Note: the PDK is modified. The flow below ran on ASAP7 with modified .lib files, in which the cells' delays, pin capacitances and power were randomly rescaled. The results are therefore not those of the original ASAP7. The other PDK files (.lef, .gds, wire RC) are unchanged.

===== src/rtl/station_sched.sv =====
// Issue scheduler for two reservation stations sharing one execution port:
// write-latency scoreboard, LSU/load-lock gating and oldest-first grant.
module station_sched #(
   parameter int unsigned WB_LAT = 2
) (
   input  logic       clk,
   input  logic       a_rst_n,
   input  logic [1:0] s_feed,
   input  logic [1:0] s_active,
   input  logic [1:0] s_ready,
   input  logic [2:0] s_a_adr0,
   input  logic [2:0] s_a_adr1,
   input  logic [2:0] s_b_adr0,
   input  logic [2:0] s_b_adr1,
   input  logic [1:0] s_bypass_b,
   input  logic [3:0] s_d_adr0,
   input  logic [3:0] s_d_adr1,
   input  logic [1:0] s_ld_mem,
   input  logic [1:0] s_st_mem,
   input  logic [1:0] s_lock_loads,
   input  logic       lsu_busy,
   input  logic       ex_stall,
   output logic [1:0] s_ack,
   output logic       ex_valid,
   output logic       ex_sel,
   output logic [7:0] busy_mask
);

   localparam logic [1:0] LAT = WB_LAT[1:0];

   logic [1:0] cnt [8];
   logic [7:0] busy;
   logic       age;
   logic       sel_q;
   logic [1:0] elig;
   logic       win;
   logic       grant;

   logic [2:0] a_adr [2];
   logic [2:0] b_adr [2];
   logic [3:0] d_adr [2];

   assign a_adr[0] = s_a_adr0;
   assign a_adr[1] = s_a_adr1;
   assign b_adr[0] = s_b_adr0;
   assign b_adr[1] = s_b_adr1;
   assign d_adr[0] = s_d_adr0;
   assign d_adr[1] = s_d_adr1;

   always_comb begin
      for (int r = 0; r < 8; r++) busy[r] = (cnt[r] != 2'd0);
   end

   assign busy_mask = busy;

   always_comb begin
      // NOTE: every output of this block gets a default before any branch, so no latches are inferred.
      elig = '0;
      for (int i = 0; i < 2; i++) begin
         logic me;
         logic other;
         logic other_locks;
         me          = 1'(i);
         other       = ~me;
         other_locks = (age == other) && s_active[other] && s_lock_loads[other];
         elig[me] = s_ready[me]
                  && !busy[a_adr[me]]
                  && !(busy[b_adr[me]] && !s_bypass_b[me])
                  && !(d_adr[me][3] && busy[d_adr[me][2:0]])
                  && !((s_ld_mem[me] || s_st_mem[me]) && lsu_busy)
                  && !(s_ld_mem[me] && other_locks);
      end
   end

   // Reset gates the grant combinationally so acks drop the instant a_rst_n falls.
   always_comb begin
      grant = 1'b0;
      win   = age;
      if (a_rst_n && !ex_stall) begin
         if (elig[age]) begin
            grant = 1'b1;
            win   = age;
         end else if (elig[~age]) begin
            grant = 1'b1;
            win   = ~age;
         end
      end
   end

   assign s_ack    = grant ? (win ? 2'b10 : 2'b01) : 2'b00;
   assign ex_valid = grant;
   assign ex_sel   = grant ? win : sel_q;

   // NOTE: the counter array is architectural state, not RAM, so it is cleared by reset like any flop.
   always_ff @(posedge clk or negedge a_rst_n) begin
      if (!a_rst_n) begin
         for (int r = 0; r < 8; r++) cnt[r] <= 2'd0;
      end else begin
         for (int r = 0; r < 8; r++) begin
            if (grant && d_adr[win][3] && d_adr[win][2:0] == 3'(r)) cnt[r] <= LAT;
            else if (cnt[r] != 2'd0)                                 cnt[r] <= cnt[r] - 2'd1;
         end
      end
   end

   // A simultaneous feed on both stations treats S0 as the older one.
   always_ff @(posedge clk or negedge a_rst_n) begin
      if (!a_rst_n) begin
         age   <= 1'b0;
         sel_q <= 1'b0;
      end else begin
         case (s_feed)
            2'b01:   age <= 1'b1;
            2'b10,
            2'b11:   age <= 1'b0;
            default: age <= age;
         endcase
         if (grant) sel_q <= win;
      end
   end

endmodule


===== config.mk =====
export PLATFORM = asap7
export DESIGN_NAME = station_sched
export DESIGN_NICKNAME = d
export VERILOG_FILES = /design/src/rtl/station_sched.sv
export SDC_FILE = /design/constraint.sdc
export NUM_CORES = 1
export LEC_CHECK = 0
export BUFFER_PORTS_ARGS = -buffer_cell BUFx3_ASAP7_75t_R
export CAP_MARGIN = 20
export CORE_UTILIZATION = 42
export CORNER = WC
export CTS_CLUSTER_SIZE = 12
export DETAILED_ROUTE_END_ITERATION = 7
export PLACE_DENSITY_LB_ADDON = 0.15
export SETUP_SLACK_MARGIN = 10.0
export SYNTH_ARGS = -nofsm -noshare
export SYNTH_HDL_FRONTEND = slang
export SYNTH_SLANG_ARGS = --single-unit
export WC_NLDM_LIB_FILES = /design/modified/asap7sc7p5t_AO_RVT_SS_nldm_211120.lib /design/modified/asap7sc7p5t_INVBUF_RVT_SS_nldm_220122.lib /design/modified/asap7sc7p5t_OA_RVT_SS_nldm_211120.lib /design/modified/asap7sc7p5t_SIMPLE_RVT_SS_nldm_211120.lib /design/modified/asap7sc7p5t_SEQ_RVT_SS_nldm_220123.lib

===== constraint.sdc =====
# times in ps, capacitances in fF
create_clock -name clk -period 427 [get_ports clk]
set_input_delay 42.7 -clock clk [delete_from_list [all_inputs] [get_ports clk]]
set_output_delay 42.7 -clock clk [all_outputs]
set_load 1 [all_outputs]

===== asap7_excerpts/config.mk =====
# Some lines of asap7/config.mk
# The design's config.mk overrides what is set with ?=.
export DONT_USE_CELLS          = *x1p*_ASAP7* *xp*_ASAP7*
export DONT_USE_CELLS          += SDF* ICG*
export IO_PLACER_H             ?= M4
export IO_PLACER_V             ?= M5
export PLACE_DENSITY ?= 0.60
export MIN_ROUTING_LAYER       ?= M2
export MIN_CLK_ROUTING_LAYER   ?= M4
export MAX_ROUTING_LAYER       ?= M7

===== asap7_excerpts/tech.lef =====
# Some lines of asap7/lef/asap7_tech_1x_201209.lef
LAYER M2
  TYPE ROUTING ;
  DIRECTION HORIZONTAL ;
  WIDTH 0.018 ;
  PITCH 0.045 0.036 ;
END M2
LAYER M3
  TYPE ROUTING ;
  DIRECTION VERTICAL ;
  PITCH 0.036 ;
  WIDTH 0.018 ;
END M3
LAYER M4
  TYPE ROUTING ;
  DIRECTION HORIZONTAL ;
  PITCH 0.048 ;
  WIDTH 0.024 ;
END M4
LAYER M5
  TYPE ROUTING ;
  DIRECTION VERTICAL ;
  PITCH 0.048 ;
  WIDTH 0.024 ;
END M5
LAYER M6
  TYPE ROUTING ;
  DIRECTION HORIZONTAL ;
  PITCH 0.064 ;
  WIDTH 0.032 ;
END M6
LAYER M7
  TYPE ROUTING ;
  DIRECTION VERTICAL ;
  PITCH 0.064 ;
  WIDTH 0.032 ;
  TYPE ROUTING ;
  DIRECTION VERTICAL ;
END M7
# Some lines of asap7/lef/asap7sc7p5t_28_R_1x_220121a.lef
SITE asap7sc7p5t
  CLASS CORE ;
  SIZE 0.054 BY 0.270 ;
END asap7sc7p5t

===== asap7_excerpts/setRC.tcl =====
# Some lines of asap7/setRC.tcl
# kohm/um and fF/um, for estimates until the routed wires are extracted.
set_layer_rc -layer M2 -resistance 4.62311E-02 -capacitance 1.84542E-01
set_layer_rc -layer M3 -resistance 3.63251E-02 -capacitance 1.53955E-01
set_layer_rc -layer M4 -resistance 2.03083E-02 -capacitance 1.89434E-01
set_layer_rc -layer M5 -resistance 1.93005E-02 -capacitance 1.71593E-01
set_layer_rc -layer M6 -resistance 1.18619E-02 -capacitance 1.76146E-01
set_layer_rc -layer M7 -resistance 1.25311E-02 -capacitance 1.47030E-01
set_wire_rc -signal -resistance 3.23151E-02 -capacitance 1.73323E-01
set_wire_rc -clock -resistance 5.13971E-02 -capacitance 1.44549E-01

===== asap7_excerpts/modified/cells.lib =====
/* Modified .lib (not the original ASAP7 values) */
/* Excerpt of the modified library that the flow read. Cells: for some kinds of gate, the type with
   the most instances after synthesis of the first run. It also covers part of the worst setup path
   after synthesis of the first run. Some of that path's arcs have their delay table, with only the
   index points near the path's slews and loads. Of an arc's conditions, only those that set its
   delay on the path are kept. Further tables are examples, with their first few index points only.
   Units and nominal conditions, the same in each file, are given once. Everything else is left out.
   */
/* /design/modified/asap7sc7p5t_AO_RVT_SS_nldm_211120.lib (modified) */
library (asap7sc7p5t_AO_RVT_SS_nldm_211120) {
  delay_model : table_lookup;
  capacitive_load_unit (1,ff);
  leakage_power_unit : "1pW";
  time_unit : "1ps";
  voltage_unit : "1V";
  input_threshold_pct_fall : 50;
  input_threshold_pct_rise : 50;
  nom_voltage : 0.63;
  output_threshold_pct_fall : 50;
  output_threshold_pct_rise : 50;
  slew_lower_threshold_pct_fall : 10;
  slew_lower_threshold_pct_rise : 10;
  slew_upper_threshold_pct_fall : 90;
  slew_upper_threshold_pct_rise : 90;
  lu_table_template (delay_template_7x7_x1) {
    variable_1 : input_net_transition;
    variable_2 : total_output_net_capacitance;
  }
  cell (AO221x1_ASAP7_75t_R) {
    area : 0.1458;
    pin (Y) {
      direction : output;
      function : "(A1 * A2) + (B1 * B2) + (C)";
      timing () {
        related_pin : "B1";
        timing_sense : positive_unate;
        timing_type : combinational;
        when : "(A1 * !A2 * B2 * !C)";
        cell_rise (delay_template_7x7_x1) {
          index_1 ("10, 20, 40");
          index_2 ("0.72, 1.44");
          values ( \
            "37.0382, 43.2715", \
            "40.3037, 46.5203", \
            "47.3791, 53.5812" \
          );
        }
      }
    }
    pin (A1) {
      direction : input;
      capacitance : 0.428412;
    }
    pin (A2) {
      direction : input;
      capacitance : 0.396575;
    }
    pin (B1) {
      direction : input;
      capacitance : 0.473983;
    }
    pin (B2) {
      direction : input;
      capacitance : 0.44204;
    }
    pin (C) {
      direction : input;
      capacitance : 0.438937;
    }
  }
  cell (AOI211x1_ASAP7_75t_R) {
    area : 0.17496;
    leakage_power () {
      value : 1547.35;
    }
    pin (Y) {
      direction : output;
      function : "(!A1 * !B * !C) + (!A2 * !B * !C)";
    }
    pin (A1) {
      direction : input;
      capacitance : 0.745516;
    }
    pin (A2) {
      direction : input;
      capacitance : 0.826005;
    }
    pin (B) {
      direction : input;
      capacitance : 0.803714;
    }
    pin (C) {
      direction : input;
      capacitance : 0.886321;
    }
  }
}
/* /design/modified/asap7sc7p5t_INVBUF_RVT_SS_nldm_220122.lib (modified) */
library (asap7sc7p5t_INVBUF_RVT_SS_nldm_211120) {
  lu_table_template (delay_template_7x7_x1) {
    variable_1 : input_net_transition;
    variable_2 : total_output_net_capacitance;
  }
  power_lut_template (power_template_7x7_x1) {
    variable_1 : input_transition_time;
    variable_2 : total_output_net_capacitance;
  }
  cell (BUFx3_ASAP7_75t_R) {
    area : 0.08748;
    leakage_power () {
      value : 3026.87;
    }
    pin (Y) {
      direction : output;
      function : "A";
      timing () {
        related_pin : "A";
        timing_sense : positive_unate;
        timing_type : combinational;
        cell_rise (delay_template_7x7_x1) {
          index_1 ("5, 10");
          index_2 ("1.44, 2.88, 5.76");
          values ( \
            "15.3447, 18.025, 22.7757", \
            "16.6032, 19.272, 24.0319" \
          );
        }
      }
    }
    pin (A) {
      direction : input;
      capacitance : 0.652355;
    }
  }
  cell (INVx1_ASAP7_75t_R) {
    area : 0.04374;
    leakage_power () {
      value : 1209.24;
    }
    pin (Y) {
      direction : output;
      function : "!A";
      timing () {
        related_pin : "A";
        timing_sense : negative_unate;
        timing_type : combinational;
        cell_rise (delay_template_7x7_x1) {
          index_1 ("5, 10, 20");
          index_2 ("0.72, 1.44");
          values ( \
            "6.7565, 9.94384", \
            "7.95974, 11.1691", \
            "10.3428, 13.6196" \
          );
        }
      }
      internal_power () {
        related_pin : "A";
        rise_power (power_template_7x7_x1) {
          index_1 ("5, 10");
          index_2 ("0.72, 1.44");
          values ( \
            "0.114095, 0.115857", \
            "0.110834, 0.113344" \
          );
        }
      }
    }
    pin (A) {
      direction : input;
      capacitance : 0.532465;
    }
  }
}
/* /design/modified/asap7sc7p5t_OA_RVT_SS_nldm_211120.lib (modified) */
library (asap7sc7p5t_OA_RVT_SS_nldm_211120) {
  lu_table_template (delay_template_7x7_x1) {
    variable_1 : input_net_transition;
    variable_2 : total_output_net_capacitance;
  }
  cell (OA211x2_ASAP7_75t_R) {
    area : 0.11664;
    leakage_power () {
      value : 2334.51;
    }
    pin (Y) {
      direction : output;
      function : "(A1 * B * C) + (A2 * B * C)";
      timing () {
        related_pin : "A2";
        timing_sense : positive_unate;
        timing_type : combinational;
        cell_fall (delay_template_7x7_x1) {
          index_1 ("10, 20");
          index_2 ("1.44, 2.88");
          values ( \
            "41.0053, 46.0202", \
            "43.0113, 48.0143" \
          );
        }
      }
    }
    pin (A1) {
      direction : input;
      capacitance : 0.574698;
    }
    pin (A2) {
      direction : input;
      capacitance : 0.611382;
    }
    pin (B) {
      direction : input;
      capacitance : 0.463476;
    }
    pin (C) {
      direction : input;
      capacitance : 0.476448;
    }
  }
}
/* /design/modified/asap7sc7p5t_SIMPLE_RVT_SS_nldm_211120.lib (modified) */
library (asap7sc7p5t_SIMPLE_RVT_SS_nldm_211120) {
  lu_table_template (delay_template_7x7_x1) {
    variable_1 : input_net_transition;
    variable_2 : total_output_net_capacitance;
  }
  power_lut_template (power_template_7x7_x1) {
    variable_1 : input_transition_time;
    variable_2 : total_output_net_capacitance;
  }
  cell (AND2x2_ASAP7_75t_R) {
    area : 0.08748;
    leakage_power () {
      value : 2529.48;
    }
    pin (Y) {
      direction : output;
      function : "(A * B)";
      timing () {
        related_pin : "A";
        timing_sense : positive_unate;
        timing_type : combinational;
        cell_rise (delay_template_7x7_x1) {
          index_1 ("5, 10");
          index_2 ("1.44, 2.88");
          values ( \
            "19.5488, 23.4686", \
            "20.5339, 24.4517" \
          );
        }
      }
      internal_power () {
        related_pin : "B";
        rise_power (power_template_7x7_x1) {
          index_1 ("5, 10, 20");
          index_2 ("1.44, 2.88, 5.76");
          values ( \
            "0.141625, 0.147796, 0.153276", \
            "0.139893, 0.145655, 0.151285", \
            "0.136271, 0.141608, 0.146924" \
          );
        }
      }
    }
    pin (A) {
      direction : input;
      capacitance : 0.434071;
    }
    pin (B) {
      direction : input;
      capacitance : 0.475676;
    }
  }
  cell (NAND2x1_ASAP7_75t_R) {
    area : 0.08748;
    leakage_power () {
      value : 1234.08;
    }
    pin (Y) {
      direction : output;
      function : "(!A) + (!B)";
    }
    pin (A) {
      direction : input;
      capacitance : 0.943397;
    }
    pin (B) {
      direction : input;
      capacitance : 0.942933;
    }
  }
  cell (NAND2x2_ASAP7_75t_R) {
    area : 0.1458;
    pin (Y) {
      direction : output;
      function : "(!A) + (!B)";
      timing () {
        related_pin : "B";
        timing_sense : negative_unate;
        timing_type : combinational;
        cell_fall (delay_template_7x7_x1) {
          index_1 ("80, 160");
          index_2 ("1.44, 2.88, 5.76");
          values ( \
            "29.396, 38.4393, 52.349", \
            "36.953, 49.383, 68.8691" \
          );
        }
      }
    }
    pin (A) {
      direction : input;
      capacitance : 1.82704;
    }
    pin (B) {
      direction : input;
      capacitance : 1.94917;
    }
  }
  cell (NOR2x1_ASAP7_75t_R) {
    area : 0.08748;
    leakage_power () {
      value : 1325.48;
    }
    pin (Y) {
      direction : output;
      function : "(!A * !B)";
    }
    pin (A) {
      direction : input;
      capacitance : 0.902597;
    }
    pin (B) {
      direction : input;
      capacitance : 0.917428;
    }
  }
  cell (NOR3x1_ASAP7_75t_R) {
    area : 0.16038;
    pin (Y) {
      direction : output;
      function : "(!A * !B * !C)";
      timing () {
        related_pin : "B";
        timing_sense : negative_unate;
        timing_type : combinational;
        cell_rise (delay_template_7x7_x1) {
          index_1 ("40, 80");
          index_2 ("0.72, 1.44, 2.88");
          values ( \
            "30.826, 37.7283, 49.9841", \
            "36.0153, 44.6342, 59.4251" \
          );
        }
      }
    }
    pin (A) {
      direction : input;
      capacitance : 1.18718;
    }
    pin (B) {
      direction : input;
      capacitance : 1.1508;
    }
    pin (C) {
      direction : input;
      capacitance : 1.10748;
    }
  }
  cell (OR4x1_ASAP7_75t_R) {
    area : 0.10206;
    leakage_power () {
      value : 1032.95;
    }
    pin (Y) {
      direction : output;
      function : "(A) + (B) + (C) + (D)";
      timing () {
        related_pin : "A";
        timing_sense : positive_unate;
        timing_type : combinational;
        cell_fall (delay_template_7x7_x1) {
          index_1 ("10, 20");
          index_2 ("2.88, 5.76");
          values ( \
            "57.6887, 72.0549", \
            "59.1508, 73.5544" \
          );
        }
      }
    }
    pin (A) {
      direction : input;
      capacitance : 0.653706;
    }
    pin (B) {
      direction : input;
      capacitance : 0.601658;
    }
    pin (C) {
      direction : input;
      capacitance : 0.596907;
    }
    pin (D) {
      direction : input;
      capacitance : 0.619436;
    }
  }
  cell (TIEHIx1_ASAP7_75t_R) {
    area : 0.04374;
    leakage_power () {
      value : 1.28651;
    }
    pin (H) {
      direction : output;
      function : "1";
    }
  }
}
/* /design/modified/asap7sc7p5t_SEQ_RVT_SS_nldm_220123.lib (modified) */
library (asap7sc7p5t_SEQ_RVT_SS_nldm_220123) {
  lu_table_template (delay_template_7x7) {
    variable_1 : input_net_transition;
    variable_2 : total_output_net_capacitance;
  }
  power_lut_template (passive_power_template_7x1) {
    variable_1 : input_transition_time;
  }
  cell (DFFASRHQNx1_ASAP7_75t_R) {
    area : 0.37908;
    leakage_power () {
      value : 4124.52;
    }
    pin (QN) {
      direction : output;
      function : "IQN";
      timing () {
        related_pin : "CLK";
        timing_sense : non_unate;
        timing_type : rising_edge;
        cell_rise (delay_template_7x7) {
          index_1 ("5, 10, 20");
          index_2 ("2.88, 5.76");
          values ( \
            "105.757, 130.08", \
            "107.776, 132.098", \
            "111.839, 136.162" \
          );
        }
      }
    }
    pin (CLK) {
      direction : input;
      capacitance : 0.533798;
      internal_power () {
        when : "(!D * !RESETN * !SETN * !QN)";
        rise_power (passive_power_template_7x1) {
          index_1 ("5, 10, 20");
          values ( \
            "0.148588, 0.147487, 0.145744" \
          );
        }
      }
    }
    pin (D) {
      direction : input;
      capacitance : 0.649208;
    }
    pin (RESETN) {
      direction : input;
      capacitance : 0.865951;
    }
    pin (SETN) {
      direction : input;
      capacitance : 1.26248;
    }
    ff (IQN,IQNN) {
      clear : "!SETN";
      clocked_on : "CLK";
      next_state : "!D";
      preset : "!RESETN";
    }
  }
}

# results with the modified .lib
# == The excerpt's cells in the synthesized netlist of the first run ==
# synth_cells_by_type
lib_cell,count,total_area_um2
INVx1,39,1.706
AND2x2,25,2.187
DFFASRHQNx1,18,6.823
NOR2x1,10,0.875
AOI211x1,8,1.400
OR4x1,8,0.816
OA211x2,7,0.816
AO221x1,6,0.875
NAND2x1,6,0.525
BUFx3,4,0.350
NOR3x1,1,0.160
NAND2x2,1,0.146
TIEHIx1,1,0.044
other types (20),70,7.305
all cells,204,24.028

# == Worst setup path after synthesis of the first run, arc by arc ==
# No wires, ideal clock.
# synth_path_start
path_kind,register -> register
launch_clock_arrival_ps,0.0
# synth_arcs
lib_cell,arc,edge_in_out,in_slew_ps,load_cap_fF,cell_delay_ps
DFFASRHQNx1,CLK to QN,rise to rise,0.0,5.38,124.8
NAND2x2,B to Y,rise to fall,104.3,2.29,37.7
OA21x2,A2 to Y,fall to fall,45.1,0.61,36.7
OA211x2,A2 to Y,fall to fall,11.7,0.65,38.6
OR4x1,A to Y,fall to fall,16.8,3.35,61.0
NOR3x1,B to Y,fall to rise,41.8,0.93,33.1
OA211x2,B to Y,rise to rise,37.2,1.94,40.7
AO221x1,B1 to Y,rise to rise,21.4,0.65,40.2
# synth_path_end
arrival_ps,412.7
required_ps,387.2
setup_slack_ps,-25.5

# results with the modified .lib
==> results of run 1 <==
==> repair_timing <==
| action | CTS | global route |
|---|---|---|
| hold buffers | 1 | 0 |
| gates resized for setup | 9 | 1 |
| cloned | 0 | 0 |
| pin swaps | 11 | 7 |
| setup buffers | 10 | 3 |
| endpoints found under the setup margin | 13 | 13 |
| hold endpoints to repair | 1 | 0 |
==> final cells by class <==
cell class	count	area [µm²]
tap	54	1.57
timing repair buffer	99	8.37
multi-input combinational	136	14.8
inverter	42	1.92
sequential	18	6.82
clock buffer	3	0.219
fill	322	20.2
tie	18	0.787
==> critical path: cells and delay by family, from the launching register on <==
family	cells	cell delay, ps
compound gates	3	116
flops	1	104
simple gates	4	113
buf+inv	3	71
==> cell usage in the layout, fill, tap and decap left out, drive strengths merged, types with 7 or more instances in the layout <==
| master | instances |
|---|---|
| AND3 | 19 |
| OR4 | 8 |
| OA211 | 7 |
| TIEHI | 18 |
| BUF | 102 |
| NOR2 | 10 |
| AOI211 | 8 |
| DFFASRHQN | 18 |
| INV | 42 |
| AO21 | 7 |
| NAND2 | 7 |
| AND4 | 12 |
| AND2 | 27 |
==> report_power, final <==
part           switching (W)  internal, W
registers        0.000000405    0.0000168
clock network      0.0000130   0.00000677
logic              0.0000169    0.0000221
total              0.0000303    0.0000457
==> how the worst max path moves through the flow <==
stage	to	slack (ps)	depth (start not counted)
3_5_place_dp	cnt[1]$_DFFE_PN0P_	-13	8
4_1_cts	ex_sel	-69	9
6_report	ex_sel	-71	10
2_1_floorplan	cnt[11]$_DFFE_PN0P_	-20	7
3_3_place_gp	cnt[15]$_DFFE_PN0P_	-14	10
5_1_grt	ex_sel	-79	9
==> per-stage QoR <==
step	utilization	setup TNS, ps	hold WS [ps]	cells	worst slack (ps)
CTS	0.626	-498	3.46	367	-69.2
global route	0.630	-594	2.87	370	-78.8
floorplan	-	-197	11.9	221	-20.3
global placement	0.601	-111	60.5	353	-13.7
finish	0.630	-486	1.98	370	-70.8
detailed placement	0.601	-113	60.4	353	-13.0
==> logic make-up after synthesis <==
logic type,synth area share
other,0.00182
DFF,0.284
and+or+nand+nor,0.377
buffers and inverters,0.106
AOI/OAI and AO/OA,0.231
==> routing by layer <==
metal  routed length, µm  global-route usage
M7                     0                   0
M6                     0                   0
M5                    25              0.0254
M4                    62              0.0271
M3                   317               0.190
M2                   225               0.191
==> state kept, by name, summed over array words and instances, names as in the netlist <==
| name | flops |
|---|---|
| age | 1 |
| cnt | 16 |
| sel_q | 1 |
==> impl_metrics.yaml, run 1 <==
run_status:
  outcome: "finished, violations left"
  violations: "setup timing"
worst_setup_path:
  slowest_delay_ps: 104
  reg2reg_slack_ps: -39
  worst_r2r_endpoint: "cnt[1]$_DFFE_PN0P_"
  arrival_ps: 455
  critPathLaunch: "cnt[5]$_DFFE_PN0P_"
  reg2reg_from: "cnt[11]$_DFFE_PN0P_"
  cpMaxStageDelayCell: "DFFASRHQNx1"
  critPathMaxFanout: 5
  crit_path_start_kind: "flip-flop"
  end_kind: "primary output"
  worstPathCellList: "BUFx3, BUFx6f, AND3x1, AO21x1, OR4x1, AND4x1, AND2x2, AO21x1, OA21x2, BUFx3"
  critPathKind: "flip-flop to primary output"
  rr_worst_depth: 10
  crit_required_ps: 384
floorplanning:
  chipWidth_um: 9.56
  floorplan.initialDensity: 0.439
  ios: 50
  core_um2: 54.7
  num_rows: 27
  die_height_um: 9.56
  die-area_um2: 91.5
place:
  placed_area_um2: 32.9
  hpwl_um: 521
  gp_congestion: 0.543
  port_buffers: 49
cts:
  tritoncts: "built"
  clk_latency_ps: 48
  cts.htree.levels: 1
  cts_buffers: 3
  clk_pin_slew_ps: 37
  cts-root-buf: "BUFx2"
  clock_sinks: 18
  clock_path_buffers: 2
power:
  power_density_nw_per_um2: 2220
  finalPower_w: 0.0000765
  leakage_nw: 498
  irDropWorstVdd_mv: 0.798
yosys:
  synth_cell_type_count: 33
  synthTopCellsByArea: "DFFASRHQNx1, AND2x2, INVx1"
  ys_ff_latch: 18
  async_reset_ff_frac: 1.00
  ys_seq_area_frac: 0.284
  synthCells: 204
  netlist_area_um2: 24.0
  synthTopCellsByCount: "INVx1, AND2x2, AND3x1, DFFASRHQNx1, NOR2x1"
  syn_area_per_cell_um2: 0.118
  yosys_warnings: 1
  yosysTopAreaCellShare: 0.284
  yosysMostFrequentCell: "INVx1"
  synth_ff_type: "DFFASRHQNx1"
  synth_largest_area_cell: "DFFASRHQNx1"
timing:
  fmax_mhz: 2010
  skew_ps: 4.68
  tightest_slew_ps: 105
  slew_viol_final: 0
  rsz0062_at_grt: "yes"
  layout_setup_ws_ps: -70.8
  slew_headroom: 0.672
  period_minus_slack_ps: 498
  finalCritPeriodShare: 1.17
  finalSetupViolations: 13
  finalHoldViolCount: 0
layout:
  drive_above_1_share: 0.484
  syn2layout_area_growth_pct: 43.6
  antennaDiodeCount: 0
  nets: 356
  design_area_um2: 34.5
detailed_routing:
  drcViolationCount: 0
  ant_nets: 0
  wl_um: 630
  drt_first_pass_iters: 3
  wire_per_inst_um: 1.70
  num_vias: 2326
  vias_per_cell: 6.29
  drt_iter0_markers: 30
min_path:
  hold_path.class: "input pin to async pin"
run:
  cap_violations: 0
grt:
  grt_max_degree: 19
  grt_usage: 0.0900
  grt_pass1_wl_um: 1030
  grt_pass1_vias: 2260
  grt_overflow: 0
No activity file was read; power rests on OpenSTA's default activity.
==> run 2: changes to the inputs <==
--- a/config.mk
+++ b/config.mk
@@ -7,6 +7,7 @@
 export LEC_CHECK = 0
 export BUFFER_PORTS_ARGS = -buffer_cell BUFx3_ASAP7_75t_R
 export CAP_MARGIN = 20
+export CORE_ASPECT_RATIO = 0.6
 export CORE_UTILIZATION = 42
 export CORNER = WC
 export CTS_CLUSTER_SIZE = 12
# results with the modified .lib
==> run 2 against run 1 <==
Against the previous run: the run ends with hold timing, setup timing unresolved; maximum frequency decreased by 2.0%; worst setup slack got worse by 10 ps; total power increased by 4.7%; critical endpoint unchanged; register-to-register slack got worse by 2 ps; combinational power decreased by 5.3%; largest power group unchanged.
==> impl_metrics.yaml, run 2 (same netlist as run 1, synthesis figures left out) <==
run_status:
  outcome: "finished, violations left"
  violations: "hold timing, setup timing"
place:
  dp_cells: 338
  gp_congestion: 0.528
  hpwl_um: 520
  port_buffers: 49
worst_setup_path:
  critPathKind: "flip-flop to primary output"
  reg2reg_slack_ps: -40
  end_kind: "primary output"
  crit_required_ps: 384
  crit_path_start_kind: "flip-flop"
  critPathMaxFanout: 3
  arrival_ps: 465
cts:
  clock_sinks: 18
  tritoncts: "built"
  cts-root-buf: "BUFx2"
  clock_path_buffers: 2
  cts_buffers: 3
  cts.htree.levels: 1
  clk_latency_ps: 50
  clk_pin_slew_ps: 44
timing:
  fmax_mhz: 1970
  period_minus_slack_ps: 508
  tightest_slew_ps: 109
  rsz0062_at_grt: "yes"
  slew_viol_final: 0
  timing.hold.ws_ps: -1.21
  finalSetupViolations: 13
  slew_headroom: 0.660
  finalCritPeriodShare: 1.19
  finalHoldViolCount: 4
  layout_setup_ws_ps: -81.0
  skew_ps: 5.73
run:
  cap_violations: 0
detailed_routing:
  ant_nets: 0
  wl_m2_um: 247
  vias_per_cell: 6.56
  wl_m4_um: 90
  drcViolationCount: 0
  drt_first_pass_iters: 4
  num_vias: 2308
  drt_iter0_markers: 79
  wire_per_inst_um: 1.78
  wl_um: 625
  m3WireLength_um: 259
layout:
  layout_common_cells: "BUFx3, INVx1, BUFx2"
  layoutNonFillerInstCount: 352
  nets: 349
  syn2layout_area_growth_pct: 39.5
  antennaDiodeCount: 0
  top_regs: "cnt (16), age (1), sel_q (1)"
  drive_above_1_share: 0.471
  largest_register_ffs: 16
  fillers: 330
  final_common_cell: "BUFx3"
  top_register: "cnt"
min_path:
  hold_path.class: "input pin to async pin"
grt:
  grt_overflow: 0
  grt_usage: 0.0873
  grt_pass1_vias: 2169
  grt_max_degree: 19
  grt_pass1_wl_um: 1010
floorplanning:
  ios: 50
  floorplan.initialDensity: 0.436
  chipWidth_um: 11.8
  die_height_um: 7.86
  num_rows: 21
  core_um2: 55.1
  die-area_um2: 92.4
power:
  irDropWorstVdd_mv: 1.62
  power_density_nw_per_um2: 2390
  leakage_nw: 482
  finalPower_w: 0.0000801
[run 2: cell types whose count changed in the layout (fill, tap and decap cells not counted)]
cell	change
BUFx3	-5
AND2x2	-1
NOR3x1	+1
INVx3	-1
NOR3x2	-1
BUFx6f	-1
BUFx2	-1
INVx2	+1
AND2x4	+1
BUFx4f	+1
[run 2: metal layers]
layer / vias to the layer above / global-route usage / part of all wire
M1: 905 / - / -
M2: 1193 / 0.219 / 0.40
M3: 172 / 0.158 / 0.41
M4: 38 / 0.0293 / 0.14
M5: 0 / 0.0225 / 0.045
M6: 0 / 0 / 0
M7: - / 0 / 0
[run 2: timing repair]
item,4_1_cts,5_1_grt
hold buffers,1,1
hold endpoints to repair,1,1
endpoints found under the setup margin,13,13
setup buffers,6,3
resized for setup,6,2
pin swaps,14,11
[run 2: path summary, 6_finish.rpt]
| kind | to | from | depth (start not counted) |
|---|---|---|---|
| max | ex_sel | cnt[14]$_DFFE_PN0P_ | 10 |
| min | sel_q$_DFF_PN0_ | a_rst_n | 2 |
| max reg2reg | cnt[3]$_DFFE_PN0P_ | cnt[14]$_DFFE_PN0P_ | 9 |
| min reg2reg | cnt[14]$_DFFE_PN0P_ | cnt[15]$_DFFE_PN0P_ | 2 |
| max in group asynchronous | age$_DFFE_PN0P_ | a_rst_n | 2 |
| min in group clk | age$_DFFE_PN0P_ | s_feed[1] | 4 |
[run 2: stage by stage]
step                      setup slack, ps  utilization  instance area [µm²]  TNS (ps)
after floorplan                     -20.3            -                 24.8      -197
after global placement              -21.2        0.584                 32.2      -163
after detailed placement            -18.7        0.584                 32.2      -133
after CTS                           -81.0        0.602                 33.2      -408
after global routing                -92.8        0.608                 33.5      -649
final                               -81.0        0.608                 33.5      -537
[run 2: worst max-delay path, stage by stage (launching register included)]
cell and delay, ps:
DFFASRHQNx1 114, AND2x4 28, INVx3 7, OR3x1 34
OA211x2 44, OR4x1 65, BUFx3 26, OAI21x1 23
BUFx2 27, OA21x2 27, BUFx3 18
[run 2: report_power, final]
| part | internal (W) | leakage (nW) | switching (W) |
|---|---|---|---|
| Clock | 0.0000106 | 5.04 | 0.0000148 |
| Sequential | 0.0000168 | 34.6 | 0.000000481 |
| Combinational | 0.0000208 | 442 | 0.0000162 |
| Total | 0.0000482 | 482 | 0.0000315 |
[run 2: area by class of cell]
type                       instances  area, µm²  share of cell area
tap                               42       1.22              0.0365
sequential                        18       6.82               0.204
timing repair buffer              92       7.71               0.230
clock buffer                       4      0.335              0.0100
tie                               18      0.787              0.0235
inverter                          42       1.91              0.0570
multi-input combinational        136       14.7               0.439
==> run 3: changes to the inputs <==
--- a/config.mk
+++ b/config.mk
@@ -14,6 +14,7 @@
 export DETAILED_ROUTE_END_ITERATION = 7
 export PLACE_DENSITY_LB_ADDON = 0.15
 export SETUP_SLACK_MARGIN = 10.0
+export SKIP_LAST_GASP = 1
 export SYNTH_ARGS = -nofsm -noshare
 export SYNTH_HDL_FRONTEND = slang
 export SYNTH_SLANG_ARGS = --single-unit
# results with the modified .lib
==> run 3 against run 2 <==
Against the previous run: the run still ends with hold timing, setup timing unresolved; count of clock-buffer cells in the layout is the same; cell count unchanged; first-iteration DRC count is 1.3% higher; critical endpoint unchanged; highest routed layer unchanged.
==> impl_metrics.yaml, run 3 (same netlist as run 1, synthesis figures left out) <==
run_status:
  outcome: "finished, violations left"
  violations: "hold timing, setup timing"
detailed_routing:
  drcViolationCount: 0
  num_vias: 2302
  highest_layer: "M5"
  drt_first_pass_iters: 3
  vias_per_cell: 6.54
  wl_m2_um: 249
  m3WireLength_um: 259
  ant_nets: 0
  drt_iter0_markers: 80
  wl_um: 622
  wl_m4_um: 86
  wire_per_inst_um: 1.77
timing:
  slew_viol_final: 0
  fmax_mhz: 1970
  finalCritPeriodShare: 1.19
  layout_setup_ws_ps: -81.0
  tightest_slew_ps: 107
  finalSetupViolations: 13
  finalHoldViolCount: 4
  timing.hold.ws_ps: -1.21
  period_minus_slack_ps: 508
  slew_headroom: 0.667
  rsz0062_at_grt: "yes"
  skew_ps: 6.29
place:
  dp_cells: 338
  pre_cts_slack_ps: -18.7
  gp_congestion: 0.528
  hpwl_um: 520
  port_buffers: 49
layout:
  antennaDiodeCount: 0
  syn2layout_area_growth_pct: 39.0
  layoutNonFillerInstCount: 352
  layout_common_cells: "BUFx3, INVx1, BUFx2"
  largest_register_ffs: 16
  drive_above_1_share: 0.471
  final_common_cell: "BUFx3"
  nets: 349
  top_regs: "cnt (16), age (1), sel_q (1)"
  fillers: 331
  top_register: "cnt"
cts:
  clk_latency_ps: 51
  clock_sinks: 18
  tritoncts: "built"
  cts_buffers: 3
  clock_path_buffers: 2
  cts-root-buf: "BUFx2"
  clk_pin_slew_ps: 45
  cts.htree.levels: 1
floorplanning:
  num_rows: 21
  ios: 50
  die_height_um: 7.86
  chipWidth_um: 11.8
  die-area_um2: 92.4
  core_um2: 55.1
  floorplan.initialDensity: 0.436
power:
  leakage_nw: 474
  irDropWorstVdd_mv: 1.63
  power_density_nw_per_um2: 2390
grt:
  grt_max_degree: 19
  grt_pass1_wl_um: 1010
  grt_overflow: 0
  grt_usage: 0.0871
  grt_pass1_vias: 2165
worst_setup_path:
  crit_path_start_kind: "flip-flop"
  end_kind: "primary output"
  crit_required_ps: 384
  arrival_ps: 465
  critPathKind: "flip-flop to primary output"
  critPathMaxFanout: 3
run:
  cap_violations: 0
min_path:
  hold_path.class: "input pin to async pin"
run 3: final timing paths:
path                       slack [ps]  cells after the start                  end                 from
hold reg to reg                   100                      2  cnt[14]$_DFFE_PN0P_  cnt[15]$_DFFE_PN0P_
min in group clk                   12                      4      age$_DFFE_PN0P_            s_feed[1]
setup / recovery                  -81                      9               ex_sel  cnt[14]$_DFFE_PN0P_
hold / removal                     -1                      2   cnt[6]$_DFFE_PN0P_              a_rst_n
setup reg to reg                  -42                      9   cnt[5]$_DFFE_PN0P_  cnt[14]$_DFFE_PN0P_
max in group asynchronous         389                      2      age$_DFFE_PN0P_              a_rst_n
run 3: worst max-delay path, cell delays in order (launching register included):
cell	delay [ps]
DFFASRHQNx1	114
AND2x4	28
INVx3	7
OR3x1	34
OA211x2	44
OR4x1	65
NOR2x1	25
AO21x1	45
OA21x2	34
BUFx3	18
run 3: per-layer routing:
layer | up-vias | global-route usage
M7 | - | 0
M6 | 0 | 0
M5 | 0 | 0.0220
M4 | 38 | 0.0293
M3 | 170 | 0.158
M2 | 1189 | 0.218
M1 | 905 | -
run 3: metrics by stage:
| step | total power, W | setup TNS [ps] | util | cell area (µm²) |
|---|---|---|---|---|
| 2_1_floorplan | 0.0000361 | -197 | - | 24.8 |
| 3_3_place_gp | 0.0000531 | -163 | 0.584 | 32.2 |
| 6_report | 0.0000799 | -542 | 0.606 | 33.4 |
| 3_5_place_dp | 0.0000531 | -133 | 0.584 | 32.2 |
| 5_1_grt | 0.0000834 | -650 | 0.606 | 33.4 |
| 4_1_cts | 0.0000796 | -410 | 0.599 | 33.0 |
run 3: layout make-up:
cell class                 count  area (µm²)  share of cell area
clock buffer                   4       0.335              0.0100
inverter                      42        1.91              0.0572
multi-input combinational    136        14.7               0.441
sequential                    18        6.82               0.204
tap                           42        1.22              0.0367
tie                           18       0.787              0.0236
timing repair buffer          92        7.58               0.227
run 3: power breakdown:
part           switching [W]  internal (W)   total, W
Combinational      0.0000161     0.0000205  0.0000371
Clock              0.0000149     0.0000106  0.0000256
Sequential       0.000000482     0.0000168  0.0000173
Total              0.0000316     0.0000479  0.0000799
run 3: repair_timing:
action,in CTS,in global routing
setup buffers,6,3
gates cloned,0,0
endpoints found under the setup margin,13,13
resized for setup,3,2
endpoints found under the hold margin,1,1
pin swaps,14,11
hold buffers,1,1
